**src/rtl/ofs_fim_axi_mmio_csr_pkg.sv**
```systemverilog
// Shared definitions for the AXI4-MMIO to CSR-bus responder.
//   BEAT_BYTES     : byte stride of one 64-bit beat
//   RESP_*         : AXI response codes driven on bresp/rresp
//   BURST_*        : AXI burst type encodings
//   t_csr_slv_state: responder FSM states
//   burst_ok()     : 1 for burst types that get real CSR accesses
package ofs_fim_axi_mmio_csr_pkg;
  localparam int BEAT_BYTES = 8;

  localparam logic [1:0] RESP_OKAY   = 2'b00;
  localparam logic [1:0] RESP_SLVERR = 2'b10;

  localparam logic [1:0] BURST_FIXED = 2'b00;
  localparam logic [1:0] BURST_INCR  = 2'b01;
  localparam logic [1:0] BURST_WRAP  = 2'b10;

  typedef enum logic [2:0] {
    IDLE, WR_DATA, WR_RESP, RD_REQ, RD_WAIT, RD_RESP
  } t_csr_slv_state;

  function automatic logic burst_ok(input logic [1:0] b);
    return (b == BURST_FIXED) || (b == BURST_INCR);
  endfunction
endpackage

```
**src/rtl/ofs_fim_axi_mmio_csr_slave_if.sv**
```systemverilog
// AXI4 MMIO bus bundle (ofs_fim_axi_mmio_if).
//   clk/rst_n : bus clock/reset carried with the bundle (the CSR responder
//               runs on its own clk/rst ports instead)
//   aw/w/b    : write address, data, response channels
//   ar/r      : read address, data channels
// Modports: master (initiator side), slave (responder side).
interface ofs_fim_axi_mmio_if #(
  parameter int ADDR_WIDTH = 21,
  parameter int DATA_WIDTH = 64,
  parameter int ID_WIDTH   = 10
) (
  input logic clk,
  input logic rst_n
);
  logic                    awvalid, awready;
  logic [ID_WIDTH-1:0]     awid;
  logic [ADDR_WIDTH-1:0]   awaddr;
  logic [7:0]              awlen;
  logic [2:0]              awsize;
  logic [1:0]              awburst;

  logic                    wvalid, wready, wlast;
  logic [DATA_WIDTH-1:0]   wdata;
  logic [DATA_WIDTH/8-1:0] wstrb;

  logic                    bvalid, bready;
  logic [ID_WIDTH-1:0]     bid;
  logic [1:0]              bresp;

  logic                    arvalid, arready;
  logic [ID_WIDTH-1:0]     arid;
  logic [ADDR_WIDTH-1:0]   araddr;
  logic [7:0]              arlen;
  logic [2:0]              arsize;
  logic [1:0]              arburst;

  logic                    rvalid, rready, rlast;
  logic [ID_WIDTH-1:0]     rid;
  logic [DATA_WIDTH-1:0]   rdata;
  logic [1:0]              rresp;

  modport master (
    input  clk, rst_n,
    output awvalid, awid, awaddr, awlen, awsize, awburst, input awready,
    output wvalid, wdata, wstrb, wlast, input wready,
    input  bvalid, bid, bresp, output bready,
    output arvalid, arid, araddr, arlen, arsize, arburst, input arready,
    input  rvalid, rid, rdata, rresp, rlast, output rready
  );

  // awsize/arsize are not part of the responder view: wstrb governs lanes.
  modport slave (
    input  awvalid, awid, awaddr, awlen, awburst, output awready,
    input  wvalid, wdata, wstrb, wlast, output wready,
    output bvalid, bid, bresp, input bready,
    input  arvalid, arid, araddr, arlen, arburst, output arready,
    output rvalid, rid, rdata, rresp, rlast, input rready
  );
endinterface

```
**src/rtl/ofs_fim_axi_mmio_csr_arb.sv**
```systemverilog
// Two-way round-robin arbiter between a pending write and a pending read.
//   clk, rst        : clock, synchronous active-high reset
//   req_wr, req_rd  : awvalid / arvalid
//   take            : the responder is accepting a grant this cycle
//   gnt_wr, gnt_rd  : one-hot grant (combinational)
// The last-grant flop only moves when both requests competed, so a lone
// request never changes who wins the next contention. Reset = write,
// so the first contention goes to the read.
module ofs_fim_axi_mmio_csr_arb (
  input  logic clk,
  input  logic rst,
  input  logic req_wr,
  input  logic req_rd,
  input  logic take,
  output logic gnt_wr,
  output logic gnt_rd
);
  logic last_wr;

  always_comb begin
    gnt_wr = req_wr && (!req_rd || !last_wr);
    gnt_rd = req_rd && !gnt_wr;
  end

  always_ff @(posedge clk) begin
    if (rst)                           last_wr <= 1'b1;
    else if (take && req_wr && req_rd) last_wr <= gnt_wr;
  end
endmodule

```
**src/rtl/ofs_fim_axi_mmio_csr_slave.sv**
```systemverilog
// AXI4-MMIO responder: turns each AXI beat into a single-cycle access on a
// simple CSR bus. One transaction in flight, round-robin read/write
// arbitration, INCR/FIXED bursts (WRAP/reserved answered with SLVERR).
//   clk, rst   : clock, synchronous active-high reset
//   axi        : ofs_fim_axi_mmio_if.slave
//   csr_wr     : one-cycle write pulse with csr_addr/csr_wdata/csr_wstrb
//   csr_rd     : one-cycle read request with csr_addr
//   csr_rvalid : read-data return, csr_rdata valid
// Optional: OFS_FIM_AXI_MMIO_CSR_SLAVE_TIMEOUT_EN adds a read-completion
// timeout of TIMEOUT_CYCLES (all-ones data, SLVERR).
module ofs_fim_axi_mmio_csr_slave
  import ofs_fim_axi_mmio_csr_pkg::*;
#(
  parameter int ADDR_WIDTH     = 21,
  parameter int DATA_WIDTH     = 64,
  parameter int ID_WIDTH       = 10,
  parameter int TIMEOUT_CYCLES = 256
) (
  input  logic                    clk,
  input  logic                    rst,
  ofs_fim_axi_mmio_if.slave       axi,
  output logic                    csr_wr,
  output logic                    csr_rd,
  output logic [ADDR_WIDTH-1:0]   csr_addr,
  output logic [DATA_WIDTH-1:0]   csr_wdata,
  output logic [DATA_WIDTH/8-1:0] csr_wstrb,
  input  logic                    csr_rvalid,
  input  logic [DATA_WIDTH-1:0]   csr_rdata
);
  localparam logic [ADDR_WIDTH-1:0] ALIGN_MASK = ~ADDR_WIDTH'(BEAT_BYTES-1);
  localparam logic [ADDR_WIDTH-1:0] STRIDE     = ADDR_WIDTH'(BEAT_BYTES);

  t_csr_slv_state state, nstate;

  logic                  gnt_wr_q, gnt_rd_q, arb_wr, arb_rd, arb_take;
  logic [ID_WIDTH-1:0]   id_q;
  logic [ADDR_WIDTH-1:0] addr_q;
  logic [7:0]            beats_left;   // beats remaining after the current one
  logic                  incr_q, burst_err, resp_err, rd_err_q, timeout;
  logic [DATA_WIDTH-1:0] rdata_q;
  logic                  aw_hs, ar_hs, w_hs, last_beat;

  assign aw_hs     = axi.awvalid && axi.awready;
  assign ar_hs     = axi.arvalid && axi.arready;
  assign w_hs      = axi.wvalid && axi.wready;
  assign last_beat = (beats_left == 8'd0);

  // Arbitrate once per idle period; the winner is registered and its
  // ready is raised for exactly one cycle on the following cycle.
  assign arb_take = (state == IDLE) && !gnt_wr_q && !gnt_rd_q;

  ofs_fim_axi_mmio_csr_arb u_arb (
    .clk    (clk),
    .rst    (rst),
    .req_wr (axi.awvalid),
    .req_rd (axi.arvalid),
    .take   (arb_take),
    .gnt_wr (arb_wr),
    .gnt_rd (arb_rd)
  );

  always_ff @(posedge clk) begin
    if (rst) begin
      gnt_wr_q <= 1'b0;
      gnt_rd_q <= 1'b0;
    end else if (arb_take) begin
      gnt_wr_q <= arb_wr;
      gnt_rd_q <= arb_rd;
    end else begin
      gnt_wr_q <= 1'b0;
      gnt_rd_q <= 1'b0;
    end
  end

`ifdef OFS_FIM_AXI_MMIO_CSR_SLAVE_TIMEOUT_EN
  localparam int TW = $clog2(TIMEOUT_CYCLES + 1);
  logic [TW-1:0] to_cnt;

  // Counts cycles since the csr_rd pulse; fires so that the response
  // appears TIMEOUT_CYCLES after csr_rd.
  always_ff @(posedge clk) begin
    if (rst)                     to_cnt <= '0;
    else if (state == RD_REQ)    to_cnt <= TW'(1);
    else if (state == RD_WAIT)   to_cnt <= to_cnt + TW'(1);
  end

  assign timeout = (state == RD_WAIT) && !csr_rvalid &&
                   (to_cnt == TW'(TIMEOUT_CYCLES - 1));
`else
  assign timeout = 1'b0;
`endif

  // State register
  always_ff @(posedge clk) begin
    if (rst) state <= IDLE;
    else     state <= nstate;
  end

  // Next state
  always_comb begin
    nstate = state;
    case (state)
      IDLE:    if (aw_hs) nstate = WR_DATA;
               else if (ar_hs) nstate = RD_REQ;
      WR_DATA: if (w_hs && last_beat) nstate = WR_RESP;
      WR_RESP: if (axi.bready) nstate = IDLE;
      RD_REQ:  nstate = burst_err ? RD_RESP : RD_WAIT;
      RD_WAIT: if (csr_rvalid || timeout) nstate = RD_RESP;
      RD_RESP: if (axi.rready) nstate = last_beat ? IDLE : RD_REQ;
      default: nstate = IDLE;
    endcase
  end

  // Outputs decoded from state and the transaction registers
  always_comb begin
    axi.awready = (state == IDLE) && gnt_wr_q;
    axi.arready = (state == IDLE) && gnt_rd_q;
    axi.wready  = (state == WR_DATA);
    axi.bvalid  = (state == WR_RESP);
    axi.bid     = id_q;
    axi.bresp   = resp_err ? RESP_SLVERR : RESP_OKAY;
    axi.rvalid  = (state == RD_RESP);
    axi.rid     = id_q;
    axi.rdata   = rdata_q;
    axi.rresp   = rd_err_q ? RESP_SLVERR : RESP_OKAY;
    axi.rlast   = (state == RD_RESP) && last_beat;
    csr_rd      = (state == RD_REQ) && !burst_err;
    csr_addr    = addr_q;
  end

  // Transaction datapath
  always_ff @(posedge clk) begin
    if (rst) begin
      id_q       <= '0;
      addr_q     <= '0;
      beats_left <= '0;
      incr_q     <= 1'b0;
      burst_err  <= 1'b0;
      resp_err   <= 1'b0;
      rd_err_q   <= 1'b0;
      rdata_q    <= '0;
      csr_wr     <= 1'b0;
      csr_wdata  <= '0;
      csr_wstrb  <= '0;
    end else begin
      csr_wr <= w_hs && !burst_err;

      if (aw_hs) begin
        id_q       <= axi.awid;
        addr_q     <= axi.awaddr & ALIGN_MASK;
        beats_left <= axi.awlen;
        incr_q     <= (axi.awburst == BURST_INCR);
        burst_err  <= !burst_ok(axi.awburst);
        resp_err   <= !burst_ok(axi.awburst);
      end else if (ar_hs) begin
        id_q       <= axi.arid;
        addr_q     <= axi.araddr & ALIGN_MASK;
        beats_left <= axi.arlen;
        incr_q     <= (axi.arburst == BURST_INCR);
        burst_err  <= !burst_ok(axi.arburst);
      end

      if (w_hs) begin
        csr_wdata  <= axi.wdata;
        csr_wstrb  <= axi.wstrb;
        beats_left <= beats_left - 8'd1;
        // A misplaced wlast only flags the error; len still ends the burst.
        if (axi.wlast != last_beat) resp_err <= 1'b1;
      end

      // Write address advances after the beat's csr_wr has gone out.
      if (csr_wr && incr_q) addr_q <= addr_q + STRIDE;

      if (state == RD_REQ && burst_err) begin
        rdata_q  <= '0;
        rd_err_q <= 1'b1;
      end else if (state == RD_WAIT && csr_rvalid) begin
        rdata_q  <= csr_rdata;
        rd_err_q <= 1'b0;
      end else if (timeout) begin
        rdata_q  <= '1;
        rd_err_q <= 1'b1;
      end

      if (state == RD_RESP && axi.rready && !last_beat) begin
        beats_left <= beats_left - 8'd1;
        if (incr_q) addr_q <= addr_q + STRIDE;
      end
    end
  end
endmodule
```
**src/flat_wrapper.sv**
```systemverilog
// flat-port wrapper written by rule: the top's interface ports become plain ports
module ofs_fim_axi_mmio_csr_slave_flat import ofs_fim_axi_mmio_csr_pkg::*;
#(
  parameter int ADDR_WIDTH     = 21,
  parameter int DATA_WIDTH     = 64,
  parameter int ID_WIDTH       = 10,
  parameter int TIMEOUT_CYCLES = 256
)
  (clk, rst, csr_wr, csr_rd, csr_addr, csr_wdata, csr_wstrb, csr_rvalid, csr_rdata, rst_n, axi_awvalid, axi_awid, axi_awaddr, axi_awlen, axi_awburst, axi_awready, axi_wvalid, axi_wdata, axi_wstrb, axi_wlast, axi_wready, axi_bvalid, axi_bid, axi_bresp, axi_bready, axi_arvalid, axi_arid, axi_araddr, axi_arlen, axi_arburst, axi_arready, axi_rvalid, axi_rid, axi_rdata, axi_rresp, axi_rlast, axi_rready);
  ofs_fim_axi_mmio_if #(.ADDR_WIDTH(ADDR_WIDTH), .DATA_WIDTH(DATA_WIDTH), .ID_WIDTH(ID_WIDTH)) axi_i (.clk(clk), .rst_n(rst_n));
  input  logic clk;
  input  logic rst;
  output logic csr_wr;
  output logic csr_rd;
  output logic [ADDR_WIDTH-1:0] csr_addr;
  output logic [DATA_WIDTH-1:0] csr_wdata;
  output logic [DATA_WIDTH/8-1:0] csr_wstrb;
  input  logic csr_rvalid;
  input  logic [DATA_WIDTH-1:0] csr_rdata;
  input wire logic rst_n;
  input wire logic [$bits(axi_i.awvalid)-1:0] axi_awvalid;
  input wire logic [$bits(axi_i.awid)-1:0] axi_awid;
  input wire logic [$bits(axi_i.awaddr)-1:0] axi_awaddr;
  input wire logic [$bits(axi_i.awlen)-1:0] axi_awlen;
  input wire logic [$bits(axi_i.awburst)-1:0] axi_awburst;
  output wire logic [$bits(axi_i.awready)-1:0] axi_awready;
  input wire logic [$bits(axi_i.wvalid)-1:0] axi_wvalid;
  input wire logic [$bits(axi_i.wdata)-1:0] axi_wdata;
  input wire logic [$bits(axi_i.wstrb)-1:0] axi_wstrb;
  input wire logic [$bits(axi_i.wlast)-1:0] axi_wlast;
  output wire logic [$bits(axi_i.wready)-1:0] axi_wready;
  output wire logic [$bits(axi_i.bvalid)-1:0] axi_bvalid;
  output wire logic [$bits(axi_i.bid)-1:0] axi_bid;
  output wire logic [$bits(axi_i.bresp)-1:0] axi_bresp;
  input wire logic [$bits(axi_i.bready)-1:0] axi_bready;
  input wire logic [$bits(axi_i.arvalid)-1:0] axi_arvalid;
  input wire logic [$bits(axi_i.arid)-1:0] axi_arid;
  input wire logic [$bits(axi_i.araddr)-1:0] axi_araddr;
  input wire logic [$bits(axi_i.arlen)-1:0] axi_arlen;
  input wire logic [$bits(axi_i.arburst)-1:0] axi_arburst;
  output wire logic [$bits(axi_i.arready)-1:0] axi_arready;
  output wire logic [$bits(axi_i.rvalid)-1:0] axi_rvalid;
  output wire logic [$bits(axi_i.rid)-1:0] axi_rid;
  output wire logic [$bits(axi_i.rdata)-1:0] axi_rdata;
  output wire logic [$bits(axi_i.rresp)-1:0] axi_rresp;
  output wire logic [$bits(axi_i.rlast)-1:0] axi_rlast;
  input wire logic [$bits(axi_i.rready)-1:0] axi_rready;
  assign axi_i.awvalid = axi_awvalid;
  assign axi_i.awid = axi_awid;
  assign axi_i.awaddr = axi_awaddr;
  assign axi_i.awlen = axi_awlen;
  assign axi_i.awburst = axi_awburst;
  assign axi_awready = axi_i.awready;
  assign axi_i.wvalid = axi_wvalid;
  assign axi_i.wdata = axi_wdata;
  assign axi_i.wstrb = axi_wstrb;
  assign axi_i.wlast = axi_wlast;
  assign axi_wready = axi_i.wready;
  assign axi_bvalid = axi_i.bvalid;
  assign axi_bid = axi_i.bid;
  assign axi_bresp = axi_i.bresp;
  assign axi_i.bready = axi_bready;
  assign axi_i.arvalid = axi_arvalid;
  assign axi_i.arid = axi_arid;
  assign axi_i.araddr = axi_araddr;
  assign axi_i.arlen = axi_arlen;
  assign axi_i.arburst = axi_arburst;
  assign axi_arready = axi_i.arready;
  assign axi_rvalid = axi_i.rvalid;
  assign axi_rid = axi_i.rid;
  assign axi_rdata = axi_i.rdata;
  assign axi_rresp = axi_i.rresp;
  assign axi_rlast = axi_i.rlast;
  assign axi_i.rready = axi_rready;
  ofs_fim_axi_mmio_csr_slave #(.ADDR_WIDTH(ADDR_WIDTH), .DATA_WIDTH(DATA_WIDTH), .ID_WIDTH(ID_WIDTH), .TIMEOUT_CYCLES(TIMEOUT_CYCLES)) u_core (.clk(clk), .rst(rst), .axi(axi_i), .csr_wr(csr_wr), .csr_rd(csr_rd), .csr_addr(csr_addr), .csr_wdata(csr_wdata), .csr_wstrb(csr_wstrb), .csr_rvalid(csr_rvalid), .csr_rdata(csr_rdata));
endmodule
```
**config.mk**
```make
export PLATFORM = asap7
export DESIGN_NAME = ofs_fim_axi_mmio_csr_slave_flat
export DESIGN_NICKNAME = d
export VERILOG_FILES = /design/src/rtl/ofs_fim_axi_mmio_csr_pkg.sv /design/src/rtl/ofs_fim_axi_mmio_csr_slave_if.sv /design/src/rtl/ofs_fim_axi_mmio_csr_arb.sv /design/src/rtl/ofs_fim_axi_mmio_csr_slave.sv /design/src/flat_wrapper.sv
export SDC_FILE = /design/constraint.sdc
export NUM_CORES = 1
export LEC_CHECK = 0
export BUFFER_PORTS_ARGS = -buffer_cell BUFx2_ASAP7_75t_R
export CORE_ASPECT_RATIO = 0.7
export CORE_MARGIN = 1
export CORE_UTILIZATION = 41
export CORNER = TC
export CTS_CLUSTER_DIAMETER = 8
export CTS_CLUSTER_SIZE = 8
export DETAILED_ROUTE_END_ITERATION = 12
export PLACE_DENSITY = 0.77
export SLEW_MARGIN = 20
export SYNTH_ARGS = -nofsm -noshare
export SYNTH_HDL_FRONTEND = slang
export SYNTH_SLANG_ARGS = --single-unit
```
**constraint.sdc**
```tcl
# times in ps, capacitances in fF
create_clock -name clk -period 340 [get_ports clk]
set_input_delay 85 -clock clk [delete_from_list [all_inputs] [get_ports clk]]
set_output_delay 85 -clock clk [all_outputs]
set_load 5 [all_outputs]
```
==> results of run 1 <==
[worst paths after layout]
check / from / to / slack (ps) / depth (start not counted)
max reg2reg: u_core.state[1]$_SDFFE_PP0P_ / u_core.beats_left[3]$_SDFFE_PP0P_ / 10 / 9
min: axi_awid[1] / u_core.axi.bid[1]$_SDFFE_PP0P_ / 28 / 2
max: u_core.state[1]$_SDFFE_PP0P_ / axi_rlast / -12 / 5
min reg2reg: u_core.csr_addr[2]$_SDFFE_PP0P_ / u_core.csr_addr[2]$_SDFFE_PP0P_ / 55 / 1
[state kept, by name (all words and copies together), names as in the netlist]
name and cells:
u_core.gnt_rd_q 1, u_core.gnt_wr_q 1, u_core.csr_addr 21, u_core.beats_left 8, u_core.incr_q 1, u_core.csr_wstrb 8
u_core.burst_err 1, u_core.csr_wdata 64, u_core.resp_err 1, u_core.axi.bid 10, u_core.rd_err_q 1, u_core.u_arb.last_wr 1
u_core.axi.rdata 64, u_core.state 3, u_core.csr_wr 1
[cell usage in the layout (no fill, tap or decap), types with 13 or more instances in the layout]
| cell | instances |
|---|---|
| AO221x1 | 29 |
| BUFx3 | 37 |
| INVx1 | 191 |
| BUFx10 | 17 |
| BUFx2 | 402 |
| BUFx6f | 13 |
| AO21x1 | 19 |
| OR2x2 | 153 |
| DFFHQNx1 | 184 |
| AND2x2 | 34 |
| AND4x1 | 15 |
| OA21x2 | 13 |
| OA211x2 | 152 |
[cell usage after synthesis]
library cell,n
AND5x1,3
AOI221x1,1
XNOR2x1,1
AO21x1,19
AO221x1,29
TIELOx1,1
OR3x1,12
AND2x2,38
AO33x2,5
NAND2x1,12
AND4x1,15
NOR2x1,11
INVx1,195
BUFx2,85
OR5x1,4
OR4x1,6
OA211x2,152
AO222x2,3
DFFHQNx1,186
AOI21x1,8
AOI211x1,3
NAND3x1,2
OR2x2,153
INVx2,1
AO22x1,4
OAI21x1,9
AO32x1,11
OA22x2,1
BUFx3,3
XNOR2x2,8
AND3x1,15
OA21x2,13
[logic make-up (layout without fill, tap and decap cells)]
| family | Yosys count | in the layout | share of synthesized area (%) |
|---|---|---|---|
| AO/OA/AOI/OAI | 258 | 258 | 24.49 |
| XOR/XNOR | 9 | 9 | 1.157 |
| buffers and inverters | 284 | 681 | 11.94 |
| flip-flops | 186 | 186 | 43.04 |
| other | 1 | 2 | 0.03471 |
| AND/OR/NAND/NOR | 271 | 271 | 19.33 |
[per-layer routing]
metal	track usage, %	wire, µm	vias up
M6	0	0	0
M1	-	-	4135
M7	0	0	-
M4	5.299	473	271
M2	25.06	1340	5486
M5	4.961	275	2
M3	18.22	1416	847
[area by class of cell]
class                      count  area [µm²]  area share (%)
clock buffer                  20       4.126           2.504
tap                          108       3.149           1.911
sequential                   186       54.27           32.93
multi-input combinational    538       57.27           34.75
timing repair buffer         453       34.88           21.16
inverter                     196       8.646           5.246
clock inverter                12       2.391           1.451
tie                            2     0.08748         0.05308
[per-stage QoR]
stage	hold slack, ps	area, µm²	utilization (%)
2_1_floorplan	52.67	126.1	-
3_3_place_gp	54.71	155.7	51.10
3_5_place_dp	54.84	155.7	51.10
4_1_cts	23.40	164.2	53.88
5_1_grt	18.98	164.8	54.09
6_report	27.59	164.8	54.09
[timing repair]
action | 4_1_cts | 5_1_grt
gates resized for setup | 23 | 7
pin swaps | 3 | 2
setup buffers | 13 | 7
setup endpoints to repair | 7 | 7
cloned | 1 | 0
[power breakdown]
part	internal, mW	total, mW	switching [mW]
Combinational	0.491	1.02	0.529
Sequential	0.820	0.861	0.0415
Clock	0.279	0.558	0.279
Total	1.59	2.44	0.849
==> results.json, run 1 <==
{
  "status": "finished, violations left",
  "violations": "negative setup slack",
  "tns_ps": -29.47,
  "path_delay_family": "flip-flops",
  "totalWireLength_um": 3505,
  "port_buffers": 407,
  "diodes": 0,
  "max_cap_violations": 0,
  "fillCellCount": 1534,
  "dp_hpwl_um": 2607,
  "powerDensity_nw_per_um2": 14800,
  "yosys_warnings": 1,
  "gp_congestion": 0.5700,
  "avgSynthCellArea_um2": 0.1249,
  "die_y_um": 16.67,
  "cts-root-buf": "BUFx4",
  "die_area_um2": 382.6,
  "slowest_delay_ps": 72,
  "hold_violations": 0,
  "cts.clk_slew.worst_paths_ps": 20,
  "dpl_worst_slack_ps": 20.79,
  "leakagePower_nw": 175.1,
  "layout.cells.non_filler": 1515,
  "ys_top_cells_by_area": "DFFHQNx1 43%, OA211x2 14%, OR2x2 11%",
  "finalPower_mw": 2.439,
  "yosys.area.top_type": "DFFHQNx1",
  "syn_area_um2": 126.0,
  "clockBufferDepth": 2,
  "drtIter0Drc": 290,
  "core-area_um2": 304.7,
  "wire_per_inst_um": 2.314,
  "yosys_register_bits": 186,
  "cp.arrival_ps": 267,
  "final_max_slew_viol_count": 0,
  "area_growth_pct": 30.79,
  "min_path_type": "in2reg",
  "drive_gt1_share_pct": 61.69,
  "synth_cell_types": 32,
  "yosysTopAreaCellShare_pct": 43.04,
  "synth_cells": 1009,
  "post-route-period-util_pct": 103.5,
  "slowest_stage": "DFFHQNx2",
  "std_cell_rows": 54,
  "clock_latency_ps": 87,
  "endpoint_kind": "primary output",
  "route.detailed.drc": 0,
  "postRouteAntennaNets": 0,
  "dieWidth_um": 22.95,
  "grt_pass1_vias": 9946,
  "grt_pass1_wl_um": 5291,
  "critical_path.cell_chain": "INVx2 -> OR3x1 -> INVx2 -> AND2x4 -> BUFx6f",
  "start_util_pct": 41.36,
  "grt_max_degree": 73,
  "path_buf_inv": 3,
  "ys_seq_area_share_pct": 43.04,
  "path_max_fanout": 6,
  "via_per_inst": 7.090,
  "fmax_mhz": 2842,
  "htree_levels": 4,
  "worstSetupPathType": "reg2out",
  "setup_violations": 5,
  "cts_buffers": 17,
  "vdd_ir_drop_max_uv": 7105,
  "cp_data_required_time_ps": 255,
  "rsz0062_at_grt": "true",
  "first_pass_iters": 4,
  "grt-ovfl-total": 0,
  "grt_util_all_layers_pct": 10.78,
  "io_pins": 417,
  "numClockSinks": 186,
  "dp.cells": 1464,
  "num_vias": 10741,
  "tightest_slew_ps": 137.4,
  "relSlewSlack_pct": 57.07,
  "ctsHoldBuffers": 0,
  "worst_slack_ps": -11.87,
  "start_kind": "flop",
  "fin_worst_skew_ps": 5.902,
  "final_nets": 1622,
  "min_period_ps": 351.9,
  "crit_top_cell": "INVx2",
  "cts_tree": "built"
}
No activity file was read; power rests on OpenSTA's default activity.
==> run 2, diff against run 1 <==
CTS_BUF_LIST = BUFx4_ASAP7_75t_R   (was not set)
==> results.json, run 2 (synthesized netlist as in run 1, its figures left out) <==
{
  "status": "finished, violations left",
  "violations": "negative setup slack",
  "std_cell_rows": 54,
  "htree_levels": 4,
  "relSlewSlack_pct": 59.75,
  "port_buffers": 407,
  "cts_buffers": 17,
  "dpl_worst_slack_ps": 20.79,
  "m3_length_um": 1433,
  "slowest_stage": "DFFHQNx2",
  "finalPower_mw": 2.282,
  "start_util_pct": 41.36,
  "dieWidth_um": 22.95,
  "min_period_ps": 341.4,
  "final_common_cell": "BUFx2",
  "rr_worst_depth": 9,
  "hold_violations": 0,
  "worst_slack_ps": -1.353,
  "powerDensity_nw_per_um2": 13980,
  "min_path_type": "in2reg",
  "post-route-period-util_pct": 100.4,
  "critical_path.cell_chain": "OR3x1 -> INVx2 -> AND2x4 -> BUFx6f",
  "setup_violations": 1,
  "fin_worst_skew_ps": 6.845,
  "wire_per_inst_um": 2.323,
  "max_cap_violations": 0,
  "rsz0062_at_grt": "true",
  "m2Wirelength_um": 1355,
  "final_max_slew_viol_count": 0,
  "route.detailed.drc": 0,
  "power_switching_uw": 840.7,
  "final_cell_mix": "403 x BUFx2, 190 x INVx1, 183 x DFFHQNx1",
  "cts_tree": "built",
  "reg2reg_to": "u_core.csr_addr[13]$_SDFF_PP0_",
  "final_nets": 1624,
  "grt_pass1_vias": 9917,
  "drive_gt1_share_pct": 62.10,
  "area_growth_pct": 29.55,
  "core-area_um2": 304.7,
  "cp_data_required_time_ps": 255,
  "cp.arrival_ps": 256,
  "r2r_slack_ps": 8,
  "via_per_inst": 7.103,
  "start_kind": "flop",
  "path_max_fanout": 6,
  "worstSetupPathType": "reg2out",
  "switching_share_pct": 36.84,
  "rr_startpoint": "u_core.state[0]$_SDFFE_PP0P_",
  "grt_max_degree": 73,
  "endpoint_kind": "primary output",
  "postRouteAntennaNets": 0,
  "dp_hpwl_um": 2607,
  "vdd_ir_drop_max_uv": 6183,
  "whs_ps": 29.37,
  "hold_start": "axi_awid[1]",
  "grt_util_all_layers_pct": 10.77,
  "drtIter0Drc": 246,
  "slowest_delay_ps": 80,
  "clkPwrFrac_pct": 16.8,
  "clock_latency_ps": 82,
  "ctsHoldBuffers": 0,
  "cts.clk_slew.worst_paths_ps": 34,
  "top_layer_used": "M5",
  "numClockSinks": 186,
  "die_area_um2": 382.6,
  "cts-root-buf": "BUFx4",
  "grt_pass1_wl_um": 5285,
  "gp_congestion": 0.5700,
  "leakagePower_nw": 172.1,
  "first_pass_iters": 4,
  "totalWireLength_um": 3524,
  "wl_m4_um": 472,
  "post-route-util_pct": 53.58,
  "min_to": "u_core.axi.bid[1]$_SDFFE_PP0P_",
  "diodes": 0,
  "clockBufferDepth": 2,
  "io_pins": 417,
  "die_y_um": 16.67,
  "p_int_mw": 1.441,
  "fmax_mhz": 2930,
  "whs_path_depth": 2,
  "p_comb_share_pct": 45.6,
  "grt-ovfl-total": 0,
  "num_vias": 10776,
  "share_seq_of_total_power_pct": 37.6,
  "tightest_slew_ps": 128.8
}
run 2: changes by cell type in the layout (fill, tap and decap cells not counted), moves of 2 or more:
| cell | change |
|---|---|
| BUFx10 | -17 |
| BUFx3 | -3 |
| BUFx4 | +16 |
| BUFx6f | +2 |
| INVx2 | +3 |
| OR3x1 | -2 |
| OR3x2 | +2 |
run 2: power by group through the flow:
stage / clock [mW] / combinational [mW] / sequential (mW)
floorplan: 0 / 0.749 / 0.883
detailed placement: 0 / 0.941 / 0.895
global placement: 0 / 0.934 / 0.895
finish: 0.384 / 1.04 / 0.858
global route: 0.408 / 1.08 / 0.863
CTS: 0.389 / 1.00 / 0.858
run 2: worst max path at each step:
stage	cells past startpoint	endpoint	startpoint	slack, ps
after floorplan	6	axi_arready	u_core.state[1]$_SDFFE_PP0P_	29
final	4	axi_rlast	u_core.state[0]$_SDFFE_PP0P_	-1
after global routing	5	axi_rlast	u_core.state[1]$_SDFFE_PP0P_	-12
after global placement	6	u_core.beats_left[6]$_SDFFE_PP0P_	axi_wvalid	25
after CTS	4	axi_rlast	u_core.state[0]$_SDFFE_PP0P_	-9
after detailed placement	6	u_core.beats_left[6]$_SDFFE_PP0P_	axi_wvalid	21
run 2: cell type report:
type / count / area [µm²]
fill: 1542 / 141.4
multi-input combinational: 539 / 57.65
sequential: 186 / 54.28
timing repair buffer: 454 / 35.09
inverter: 196 / 8.661
tap: 108 / 3.149
clock inverter: 15 / 2.595
clock buffer: 17 / 1.735
tie: 2 / 0.08748
run 2: worst max-delay path, delay by kind of cell, from the launching register on:
family,cells,cell delay (ps)
buffers and inverters,2,33
AND/OR/NAND/NOR,2,63
flip-flops,1,80
run 2: timing repair:
action | 4_1_cts | 5_1_grt
setup endpoints to repair | 7 | 13
resized for setup | 19 | 19
endpoints found under the hold margin | 0 | 0
cloned | 1 | 2
setup buffers | 15 | 5
pin swaps | 4 | 4
run 2: per-layer routing:
layer	up-vias	track usage, %
M7	-	0
M6	0	0
M5	0	5.119
M4	270	4.937
M3	877	18.06
M2	5489	25.36
M1	4140	-
run 2: per-stage QoR:
stage / cells / setup TNS, ps / area [µm²]
final: 1517 / -1.353 / 163.3
after global routing: 1517 / -35.63 / 163.3
after CTS: 1511 / -8.773 / 162.1
after detailed placement: 1464 / 0 / 155.7
after global placement: 1464 / 0 / 155.7
after floorplan: 1010 / 0 / 126.1
==> run 3, diff against run 2 <==
BUFFER_PORTS_ARGS = -buffer_cell BUFx3_ASAP7_75t_R   (was -buffer_cell BUFx2_ASAP7_75t_R)
==> results.json, run 3 (synthesized netlist as in run 1, its figures left out) <==
{
  "cp.arrival_ps": 266,
  "final_common_cell": "BUFx3",
  "max_cap_violations": 0,
  "start_kind": "flop",
  "multiInputGateArea_um2": 56.95,
  "via_per_inst": 7.121,
  "finalPower_mw": 2.273,
  "rr_startpoint": "u_core.state[0]$_SDFFE_PP0P_",
  "area_growth_pct": 32.55,
  "clock_latency_ps": 79,
  "rsz0062_at_grt": "true",
  "die_area_um2": 382.6,
  "drtIter0Drc": 283,
  "clockBufferDepth": 2,
  "status": "finished, violations left",
  "first_pass_iters": 4,
  "numClockSinks": 186,
  "port_buffers": 407,
  "num_vias": 10732,
  "std_cell_rows": 54,
  "whs_path_depth": 2,
  "die_y_um": 16.67,
  "cts_buffers": 17,
  "final_cell_mix": "431 x BUFx3, 192 x INVx1, 184 x DFFHQNx1",
  "fin_worst_skew_ps": 5.974,
  "fmax_mhz": 2847,
  "leakagePower_nw": 187.5,
  "tns_ps": -40.68,
  "final_nets": 1614,
  "setup_violations": 4,
  "cts.clk_slew.worst_paths_ps": 31,
  "cts_tree": "built",
  "worstSetupPathType": "reg2out",
  "gp_congestion": 0.5709,
  "drive_gt1_share_pct": 61.40,
  "cts-root-buf": "BUFx4",
  "grt_max_degree": 79,
  "min_period_ps": 351.3,
  "io_pins": 417,
  "seq_area_um2": 54.27,
  "totalWireLength_um": 3534,
  "final_max_slew_viol_count": 0,
  "dpl_worst_slack_ps": 16.76,
  "ctsHoldBuffers": 0,
  "dp_hpwl_um": 2674,
  "design_area_um2": 167.0,
  "grt_pass1_vias": 9863,
  "hold_violations": 0,
  "violations": "negative setup slack",
  "rr_worst_depth": 7,
  "htree_levels": 4,
  "worst_slack_ps": -11.28,
  "route.detailed.drc": 0,
  "grt_pass1_wl_um": 5343,
  "diodes": 0,
  "relSlewSlack_pct": 37.74,
  "dieWidth_um": 22.95,
  "hold_start": "rst",
  "place_area_um2": 161.1,
  "path_max_fanout": 4,
  "endpoint_kind": "primary output",
  "grt-ovfl-total": 0,
  "startpoint": "u_core.state[0]$_SDFFE_PP0P_",
  "postRouteAntennaNets": 0,
  "start_util_pct": 41.36,
  "powerDensity_nw_per_um2": 13610,
  "min_path_type": "in2reg",
  "tightest_slew_ps": 199.2,
  "core-area_um2": 304.7,
  "cp_data_required_time_ps": 255,
  "vdd_ir_drop_max_uv": 5972,
  "fillCellCount": 1537,
  "wire_per_inst_um": 2.345,
  "post-route-period-util_pct": 103.3,
  "grt_util_all_layers_pct": 10.91
}
-- run 3: cell types whose count changed in the layout (fill, tap and decap cells not counted), sizes merged --
cell     before  now
AND3         16   15
BUF         471  463
CKINVDC       5    4
-- run 3: what timing repair did --
item                                    4_1_cts  5_1_grt
setup buffers                                10        2
cloned                                        1        0
gates resized for setup                      18        5
endpoints found under the setup margin        7       17
pin swaps                                     2        3
-- run 3: where the power goes --
part	internal (mW)	leakage, nW	switching [mW]
clock	0.121	3.89	0.255
sequential	0.815	41.1	0.0418
combinational	0.517	142	0.524
total	1.45	188	0.821
-- run 3: worst paths after layout --
| path | end | slack, ps |
|---|---|---|
| setup reg to reg | u_core.csr_addr[11]$_SDFF_PP0_ | 20 |
| hold / removal | u_core.incr_q$_SDFFE_PP0P_ | 30 |
| setup / recovery | axi_rlast | -11 |
| hold reg to reg | u_core.csr_addr[1]$_SDFFE_PP0P_ | 55 |
-- run 3: critical path: stages (launching register included) --
cell      delay (ps)
DFFHQNx2          75
BUFx6f            25
OR3x1             34
INVx2             14
AND2x4            21
BUFx6f            18
-- run 3: routing by layer --
metal / wire [µm] / global-route usage, % / vias to the layer above
M7: 0 / 0 / -
M6: 0 / 0 / 0
M5: 265 / 4.908 / 2
M4: 493 / 5.501 / 264
M3: 1451 / 18.59 / 859
M2: 1323 / 25.16 / 5488
M1: - / - / 4119
-- run 3: cell type report --
class                      count  area share, %
tap                          108          1.885
clock buffer                  18          1.100
timing repair buffer         445          23.82
clock inverter                14          1.362
tie                            2        0.05237
sequential                   186          32.49
multi-input combinational    538          34.10
inverter                     196          5.194
-- run 3: metrics by stage --
stage	util, %	cells	hold WS (ps)
global route	54.82	1507	22.39
global placement	52.87	1462	54.68
finish	54.82	1507	29.58
CTS	54.73	1505	26.76
detailed placement	52.87	1462	54.94
floorplan	-	1010	52.67
